`src/rtl/reservation_alu3_issue_ctrl_pkg.sv`:
```
// Shared definitions for the ALU3 reservation-station controllers:
// entry count, index width, age-matrix type and its bit helper.
package reservation_alu3_issue_ctrl_pkg;

  localparam int RS_ALU3_ENTRY_N = 4;
  localparam int RS_ALU3_ENTRY_W = 2;

  // age[i][j] = 1 means entry i is older than entry j
  typedef logic [RS_ALU3_ENTRY_N-1:0][RS_ALU3_ENTRY_N-1:0] age_mtx_t;

  // Issue response towards the execution stage
  typedef struct packed {
    logic                       vld;
    logic [RS_ALU3_ENTRY_W-1:0] sel;
    logic [RS_ALU3_ENTRY_N-1:0] onehot;
  } issue_rsp_t;

  function automatic logic age_older(input age_mtx_t m, input int i, input int j);
    return m[i][j];
  endfunction

endpackage

```
`src/rtl/reservation_alu3_issue_ctrl_age_select.sv`:
```
// Oldest-ready picker: an entry wins when it is ready and no other ready
// entry is older. Purely combinational, shared by the station controllers.
module reservation_alu3_age_select
  import reservation_alu3_issue_ctrl_pkg::*;
#(
  parameter int NUM_LANES = RS_ALU3_ENTRY_N,
  parameter int IDX_W     = RS_ALU3_ENTRY_W
) (
  input  logic [NUM_LANES-1:0]                ready,
  input  logic [NUM_LANES-1:0][NUM_LANES-1:0] age,
  output logic [NUM_LANES-1:0]                grant,
  output logic [IDX_W-1:0]                    idx,
  output logic                                any
);

  for (genvar i = 0; i < NUM_LANES; i++) begin : g_lane
    logic [NUM_LANES-1:0] older;
    for (genvar j = 0; j < NUM_LANES; j++) begin : g_col
      assign older[j] = age[j][i];
    end
    assign grant[i] = ready[i] & ~|(ready & older);
  end

  assign any = |grant;

  // Encode the (at most one-hot) grant into an index
  always_comb begin
    idx = '0;
    for (int i = 0; i < NUM_LANES; i++)
      if (grant[i]) idx = IDX_W'(i);
  end

endmodule

```
`src/rtl/reservation_alu3_issue_ctrl.sv`:
```
// ALU3 reservation-station controller: allocates entries for dispatch,
// keeps an age matrix, issues the oldest ready entry and handles flush.
module reservation_alu3_issue_ctrl
  import reservation_alu3_issue_ctrl_pkg::*;
(
  input  logic                       iCLOCK,
  input  logic                       inRESET,
  input  logic                       iFLUSH,
  input  logic                       iREGIST_REQ,
  output logic                       oREGIST_FULL,
  output logic [RS_ALU3_ENTRY_N-1:0] oENTRY_REGIST,
  input  logic [RS_ALU3_ENTRY_N-1:0] iENTRY_VALID,
  input  logic [RS_ALU3_ENTRY_N-1:0] iENTRY_MATCHING,
  input  logic                       iEXE_BUSY,
  output logic [RS_ALU3_ENTRY_N-1:0] oENTRY_EXOUT,
  output logic                       oENTRY_REMOVE,
  output logic                       oEXE_VALID,
  output logic [RS_ALU3_ENTRY_W-1:0] oEXE_SEL,
  output logic [2:0]                 oFREE_COUNT,
  output logic                       oERROR
);

  localparam int N = RS_ALU3_ENTRY_N;
  localparam int W = RS_ALU3_ENTRY_W;

  logic [N-1:0] busy, busy_n, free, alloc_oh, ready, grant;
  age_mtx_t     age, age_n;
  logic [W-1:0] grant_idx;
  logic         grant_any, do_alloc, found, error, error_n, prev_strobe;
  issue_rsp_t   issue;
  logic [2:0]   free_cnt;

  assign free         = ~busy;
  assign oREGIST_FULL = &busy;
  assign ready        = busy & iENTRY_MATCHING;

  // Lowest-index free entry; entries issuing this cycle still count as busy
  always_comb begin
    alloc_oh = '0;
    found    = 1'b0;
    for (int i = 0; i < N; i++)
      if (free[i] && !found) begin
        alloc_oh[i] = 1'b1;
        found       = 1'b1;
      end
  end

  reservation_alu3_age_select #(.NUM_LANES(N), .IDX_W(W)) u_sel (
    .ready (ready),
    .age   (age),
    .grant (grant),
    .idx   (grant_idx),
    .any   (grant_any)
  );

  assign do_alloc      = iREGIST_REQ & ~oREGIST_FULL & ~iFLUSH;
  assign issue.vld     = grant_any & ~iEXE_BUSY & ~iFLUSH;
  assign issue.sel     = issue.vld ? grant_idx : '0;
  assign issue.onehot  = issue.vld ? grant : '0;

  assign oENTRY_REGIST = do_alloc ? alloc_oh : '0;
  assign oENTRY_EXOUT  = issue.onehot;
  assign oEXE_VALID    = issue.vld;
  assign oEXE_SEL      = issue.sel;
  assign oENTRY_REMOVE = iFLUSH;

  // Free-entry popcount
  always_comb begin
    free_cnt = '0;
    for (int i = 0; i < N; i++) free_cnt = free_cnt + 3'(free[i]);
  end
  assign oFREE_COUNT = free_cnt;

  // Next busy/age state; allocation is applied first so that an entry
  // issued in the same cycle ends with a fully cleared row and column
  always_comb begin
    busy_n = busy;
    age_n  = age;
    if (iFLUSH) begin
      busy_n = '0;
      age_n  = '0;
    end else begin
      for (int k = 0; k < N; k++)
        if (oENTRY_REGIST[k]) begin
          busy_n[k] = 1'b1;
          for (int j = 0; j < N; j++) begin
            age_n[j][k] = busy[j];
            age_n[k][j] = 1'b0;
          end
        end
      for (int w = 0; w < N; w++)
        if (oENTRY_EXOUT[w]) begin
          busy_n[w] = 1'b0;
          for (int j = 0; j < N; j++) begin
            age_n[w][j] = 1'b0;
            age_n[j][w] = 1'b0;
          end
        end
    end
  end

  // Busy mirror is only compared once a strobe-free cycle has let entries settle
  assign error_n = error | (~prev_strobe & (busy != iENTRY_VALID));
  assign oERROR  = error;

  // State registers
  always_ff @(posedge iCLOCK or negedge inRESET) begin
    if (!inRESET) begin
      busy        <= '0;
      age         <= '0;
      error       <= 1'b0;
      prev_strobe <= 1'b0;
    end else begin
      busy        <= busy_n;
      age         <= age_n;
      error       <= error_n;
      prev_strobe <= (|oENTRY_REGIST) | (|oENTRY_EXOUT) | oENTRY_REMOVE;
    end
  end

endmodule

```
`config.mk`:
```
export PLATFORM = ihp-sg13g2
export DESIGN_NAME = reservation_alu3_issue_ctrl
export DESIGN_NICKNAME = d
export VERILOG_FILES = /design/src/rtl/reservation_alu3_issue_ctrl_pkg.sv /design/src/rtl/reservation_alu3_issue_ctrl_age_select.sv /design/src/rtl/reservation_alu3_issue_ctrl.sv
export SDC_FILE = /design/constraint.sdc
export NUM_CORES = 1
export LEC_CHECK = 0
export ABC_AREA = 1
export BUFFER_PORTS_ARGS = -buffer_cell sg13g2_buf_4
export CORE_AREA = 20 20 90 93
export DETAILED_ROUTE_END_ITERATION = 12
export DIE_AREA = 0 0 110 113
export GPL_TIMING_DRIVEN = 1
export PLACE_DENSITY = 0.82
export SLEW_MARGIN = 5
export SYNTH_ARGS = -nofsm -noshare
export SYNTH_HDL_FRONTEND = slang
export SYNTH_SLANG_ARGS = --single-unit
export TNS_END_PERCENT = 50
```
`constraint.sdc`:
```
create_clock -name iCLOCK -period 1 [get_ports iCLOCK]
set_input_delay 0.05 -clock iCLOCK [delete_from_list [all_inputs] [get_ports iCLOCK]]
set_output_delay 0.05 -clock iCLOCK [all_outputs]
set_load 0.01 [all_outputs]
```
## Word level (Yosys, flattened, before mapping)

Index checks and enable logic that the tools add are counted.

- Output and inout bits: 17
- Logic and storage cells: 126
- Flip-flop bits (word level): 22
- Input port bits: 13

- Reduce and logical (&&, ||, !) cells: 28
- Equal/unequal tests: 1
- $add $sub $neg: 3
- Bitwise gates (word level): 22
- Mux-type cells: 50

Operators with widths:

| operator | number |
|---|---|
| $mux W1 | 35 |
| $reduce_bool A5 Y1 | 6 |
| $mux W4 | 7 |
| $reduce_or A4 Y1 | 7 |
| $and A4 B4 Y4 | 5 |
| $mux W5 | 4 |
| $mux W16 | 1 |
| $reduce_bool A3 Y1 | 4 |
| $and A1 B1 Y1 | 9 |
| $logic_not A1 Y1 | 7 |
| $mux W2 | 3 |
| $ne A4 B4 Y1 | 1 |
| $not A1 Y1 | 4 |
| $not A4 Y4 | 1 |
| $reduce_and A4 Y1 | 1 |
| $add A2 B1 Y3 | 1 |
| $add A3 B1 Y3 | 1 |
| $logic_and A1 B1 Y1 | 3 |
| $or A1 B1 Y1 | 3 |
| $add A1 B1 Y2 | 1 |

## Longest topological paths before layout

- Word-level depth: 18
- Depth in mapped cells: 11
- Gate-level depth less buffers: 10

## Modules after synthesis

From an unflattened synthesis, not the netlist that was laid out.

- Cells, all modules: 201
- Area, all modules: 2456.7 µm²

By module, submodules not included:

| module | area each (µm²) | cells an instance | sequential area each (µm²) | instances |
|---|---|---|---|---|
| reservation_alu3_issue_ctrl | 2108.3 | 156 | 881.8 | 1 |
| reservation_alu3_age_select | 348.4 | 45 | 0.0 | 1 |

## Worst setup path before layout

No wires, ideal clock.

- Path type: register to register
- Start point: reg busy[0]
- End point: reg age[14] (netlist name)
- Stages on the path, launching flop included: 8
- Path buffers: 1
- Arrival time: 868 ps
- Setup time: 118 ps
- Path slack: 14 ps
- Period minus slack after synthesis: 986 ps
- Data required time: 882 ps
- Cell sequence: dfrbpq_1 buf_8 nand3_1 nor4_2 nor2_2 nand3_1 nand2_1 nand2_1

- Cells in the longest elaborated chain, start to end: 16
- Elaborated cells between the ends (all ways): 43
- Classes of those cells: mux (11); bitwise (15); reduce/logical (17)

RTL lines:

| element | RTL line | RTL |
|---|---|---|
| start, declared | reservation_alu3_issue_ctrl.sv:26 | `logic [N-1:0] busy, busy_n, free, alloc_oh, ready, grant;` |
| start signal, assigned | reservation_alu3_issue_ctrl.sv:114 | `busy <= busy_n;` |
| $not A4 Y4 | reservation_alu3_issue_ctrl.sv:33 | `assign free = ~busy;` |
| $mux W1 | reservation_alu3_issue_ctrl.sv:42 | `if (free[i] && !found) begin` |
| $logic_not A1 Y1 | reservation_alu3_issue_ctrl.sv:42 |  |
| $logic_and A1 B1 Y1 | reservation_alu3_issue_ctrl.sv:42 |  |
| $mux W1 | reservation_alu3_issue_ctrl.sv:42 |  |
| $logic_not A1 Y1 | reservation_alu3_issue_ctrl.sv:42 |  |
| $logic_and A1 B1 Y1 | reservation_alu3_issue_ctrl.sv:42 |  |
| $mux W1 | reservation_alu3_issue_ctrl.sv:42 |  |
| $logic_not A1 Y1 | reservation_alu3_issue_ctrl.sv:42 |  |
| $logic_and A1 B1 Y1 | reservation_alu3_issue_ctrl.sv:42 |  |
| $mux W1 | reservation_alu3_issue_ctrl.sv:42 |  |
| $mux W4 * | reservation_alu3_issue_ctrl.sv:61 | `assign oENTRY_REGIST = do_alloc ? alloc_oh : '0;` |
| named net oENTRY_REGIST[3] | reservation_alu3_issue_ctrl.sv:11 | `output logic [RS_ALU3_ENTRY_N-1:0] oENTRY_REGIST,` |
| $mux W5 | reservation_alu3_issue_ctrl.sv:84 | `if (oENTRY_REGIST[k]) begin` |
| $mux W1 | reservation_alu3_issue_ctrl.sv:92 | `if (oENTRY_EXOUT[w]) begin` |
| $mux W5 | reservation_alu3_issue_ctrl.sv:92 |  |
| $mux W16 | reservation_alu3_issue_ctrl.sv:79 | `if (iFLUSH) begin` |
| end signal, assigned | reservation_alu3_issue_ctrl.sv:115 | `age <= age_n;` |
| end, declared | reservation_alu3_issue_ctrl.sv:27 | `age_mtx_t age, age_n;` |

Mark *: on every way through the listed nets, which the timed path passes. The rest lies on a longest branch. The select of a mux whose other input is x is not followed.
A chain may end at the register's enable or synchronous reset.

## Final worst setup path

- Start point: reg busy[1]
- End point: out oEXE_SEL[0]

- Cells in the longest elaborated chain, start to end: 9
- Elaborated cells between the ends (all ways): 24
- Classes of those cells: mux (4); bitwise (11); reduce/logical (9)

RTL lines:

| element | RTL line | RTL |
|---|---|---|
| $and A4 B4 Y4 * | reservation_alu3_issue_ctrl.sv:35 | `assign ready = busy & iENTRY_MATCHING;` |
| $and A4 B4 Y4 | reservation_alu3_issue_ctrl_age_select.sv:21 | `assign grant[i] = ready[i] & ~\|(ready & older);` |
| $reduce_or A4 Y1 | reservation_alu3_issue_ctrl_age_select.sv:21 |  |
| $logic_not A1 Y1 | reservation_alu3_issue_ctrl_age_select.sv:21 |  |
| $and A1 B1 Y1 | reservation_alu3_issue_ctrl_age_select.sv:21 |  |
| $reduce_or A4 Y1 / $mux W1 (equally long branches) | reservation_alu3_issue_ctrl_age_select.sv:24, reservation_alu3_issue_ctrl_age_select.sv:30 |  |
| $and A1 B1 Y1 / $mux W2 (equally long branches) (2 in series) | reservation_alu3_issue_ctrl.sv:57, reservation_alu3_issue_ctrl_age_select.sv:30 |  |
| $mux W2 * | reservation_alu3_issue_ctrl.sv:58 | `assign issue.sel = issue.vld ? grant_idx : '0;` |
| end, declared | reservation_alu3_issue_ctrl.sv:18 | `output logic [RS_ALU3_ENTRY_W-1:0] oEXE_SEL,` |

Every way passes the cells marked *; elsewhere a longest branch is shown, timed or not.

==> results.py <==
metrics = {
    "run_status": {
        "status": "complete, but fails checks",
        "violations": "negative setup slack",
    },
    "pwr": {
        "leakage_nw": 102.0,
        "ir_worst_vdd_v": 0.005408,
        "totalPowerFinal_mw": 1.581,
        "powerDensity_mw_per_mm2": 437.3,
    },
    "layout": {
        "fill_cells": 203,
        "final_common_cell": "buf_1",
        "antenna_cells": 0,
        "stdcell_count": 294,
        "stdcell_area_mm2": 0.003616,
        "drive_gt1_share_pct": 41.84,
        "utilization_pct": 76.36,
        "area_delta_synth_final_pct": 54.50,
        "final_cell_mix": "buf_1 (52), nand2_1 (38), buf_4 (33), nand2_2 (23)",
        "fin_nets": 307,
    },
    "floorplanning": {
        "n_tap_cell": 0,
        "coreArea_mm2": 0.004736,
        "chipWidth_um": 110,
        "ios": 30,
        "start_util_pct": 49.43,
        "rows": 18,
        "die_y_um": 113,
        "die-area_mm2": 0.01243,
    },
    "routing": {
        "via_count": 1719,
        "wl_per_cell_um": 23.99,
        "vias_per_cell": 5.847,
        "ant_nets": 0,
        "drtIter0Drc": 150,
        "drc": 0,
        "dr.pass1.iters": 4,
        "wirelength_mm": 7.053,
    },
    "timing": {
        "timing.final.max_slew_violations": 0,
        "hold_ws_ns": 0.05047,
        "setup_violations": 31,
        "clock_skew_ns": 0.005375,
        "hold_violations": 0,
        "period_minus_slack_ns": 1.152,
        "finalCritPeriodShare_pct": 115.2,
        "setup_ws_ns": -0.1521,
        "drv_fanout": 0,
        "max_freq_mhz": 868.0,
        "relSlewSlack_pct": 90.94,
        "fin_setup_tns_ns": -2.755,
        "tightest_slew_ns": 0.2273,
        "rsz0062_at_grt": "true",
    },
    "run": {
        "max_cap_violations": 0,
    },
    "critical_path": {
        "crit_path_cell_trace": "nand2_2 > inv_2 > nand2_2 > nor2_2 > nand2_2 > buf_8 > o21ai_1 > buf_4",
        "slowest_delay_ns": 0.22,
        "cp.required_ns": 0.95,
        "end_kind": "output pin",
        "critPathArrivalTime_ns": 1.10,
        "critPathLaunchType": "flop",
        "slowest_stage": "dfrbpq_2",
        "worstPathMaxFanout": 5,
        "crit_path_frequent_cell": "nand2_2",
        "path_class": "flop to output pin",
    },
    "clocking": {
        "cts_sinks": 18,
        "root_buffer": "buf_4",
        "clk_latency_ns": 0.19,
        "cts-buffers-inserted": 5,
        "cts.clk_slew.worst_paths_ns": 0.04,
        "clockBufferDepth": 2,
        "cts_tree": "built",
        "cts_max_level": 2,
    },
    "place": {
        "gp_congestion": 0.5008,
        "postPlaceCellArea_mm2": 0.003037,
        "port_buffers": 29,
        "dpl.cell_count": 256,
        "dp_hpwl_mm": 4.570,
        "post-place-ws_ns": -0.05061,
    },
    "yosys": {
        "seq_area_frac_synth_pct": 37.67,
        "synthesis.nets": 199,
        "syn_inst": 186,
        "ys_ff_latch": 18,
        "ys_types": 21,
        "synthesis.area_mm2": 0.002341,
        "avgSynthCellArea_um2": 12.58,
        "ys_warn_count": 1,
    },
    "min_path": {
        "hp-class": "primary input to async pin",
    },
    "global_routing": {
        "antenna_found_initial": 0,
        "grt_pass1_wl_mm": 9.792,
        "track_usage_pct": 7.112,
        "gr-total-overflow": 0,
        "first_global_vias": 1587,
        "grt_max_degree": 9,
    },
}
## synth_stat cells
cell      count  area (µm²)
dfrbpq_1     18       881.8
nor2_2        5       54.43
nor2b_1      10       90.72
buf_8         4       94.35
nand3_1      17       154.2
o21ai_1       1       9.072
xor2_1        5       72.58
nor2b_2       2       25.40
nand4_1       2       21.77
nor4_2        1       21.77
inv_2         1       7.258
xnor2_1       2       29.03
nor2_1       28       203.2
buf_1         1       7.258
nor3_1        3       27.22
a21oi_1       8       72.58
nand2_2       7       76.20
or2_1         1       9.072
nand2b_1      1       9.072
inv_1        15       81.65
nand2_1      54       391.9
## layer usage
| metal | share of wire [%] | up-vias | wire, µm | GRT usage (%) |
|---|---|---|---|---|
| Metal4 | 11 | 0 | 752 | 0.5983 |
| Metal3 | 41 | 125 | 2912 | 11.01 |
| Metal2 | 48 | 779 | 3387 | 17.95 |
| Metal5 | 0 | - | 0 | 0 |
| Metal1 | - | 815 | - | - |
## area by class of cell
cell class	instances	area (µm²)	area share, %
clock inverters	2	10.89	0.3011
multi-input cells	147	1422	39.34
flip-flops and latches	18	889.1	24.59
inverters	16	99.79	2.760
clock buffers	5	72.58	2.007
repair buffers	106	1121	31.01
## sequential cells by signal (all words and copies together) (netlist names)
| name | count |
|---|---|
| age | 12 |
| busy | 4 |
| oERROR | 1 |
| prev_strobe | 1 |
## power breakdown
part | internal, mW | switching (mW) | total (mW)
Clock | 0.190 | 0.184 | 0.374
Sequential | 0.979 | 0.00749 | 0.987
Combinational | 0.106 | 0.115 | 0.221
## final timing paths
| kind | start | to | slack, ns | cells after the start |
|---|---|---|---|---|
| max in group asynchronous | inRESET | oERROR | 0.67 | 2 |
| worst max register to register | busy[2] | age[13] | -0.13 | 11 |
| worst min-delay path | inRESET | age[8] | 0.05 | 1 |
| worst max-delay path | busy[1] | oEXE_SEL[0] | -0.15 | 8 |
| min in group iCLOCK | iFLUSH | busy[3] | 0.14 | 3 |
| worst min register to register | age[11] | age[11] | 0.30 | 2 |
## worst max-delay path, delay by kind of cell, from the launching register on
family / cells / cell delay, ns
and+or+nand+nor: 4 / 0.32
DFF: 1 / 0.22
buffers and inverters: 3 / 0.27
AOI/OAI and AO/OA: 1 / 0.10
## repair_timing
| item | in CTS | in global routing |
|---|---|---|
| setup endpoints to repair | 28 | 32 |
| cloned | 0 | 0 |
| resized for setup | 35 | 35 |
| setup buffers | 22 | 10 |
| hold buffers | 0 | 0 |
| pin swaps | 17 | 27 |
## kinds of logic after synthesis
kind of cell | synth area share (%)
AO/OA/AOI/OAI | 3.488
XOR/XNOR | 4.341
buffers and inverters | 8.140
flip-flops | 37.67
AND/OR/NAND/NOR | 46.36
Note: power is estimated with default switching activity, not from simulation.
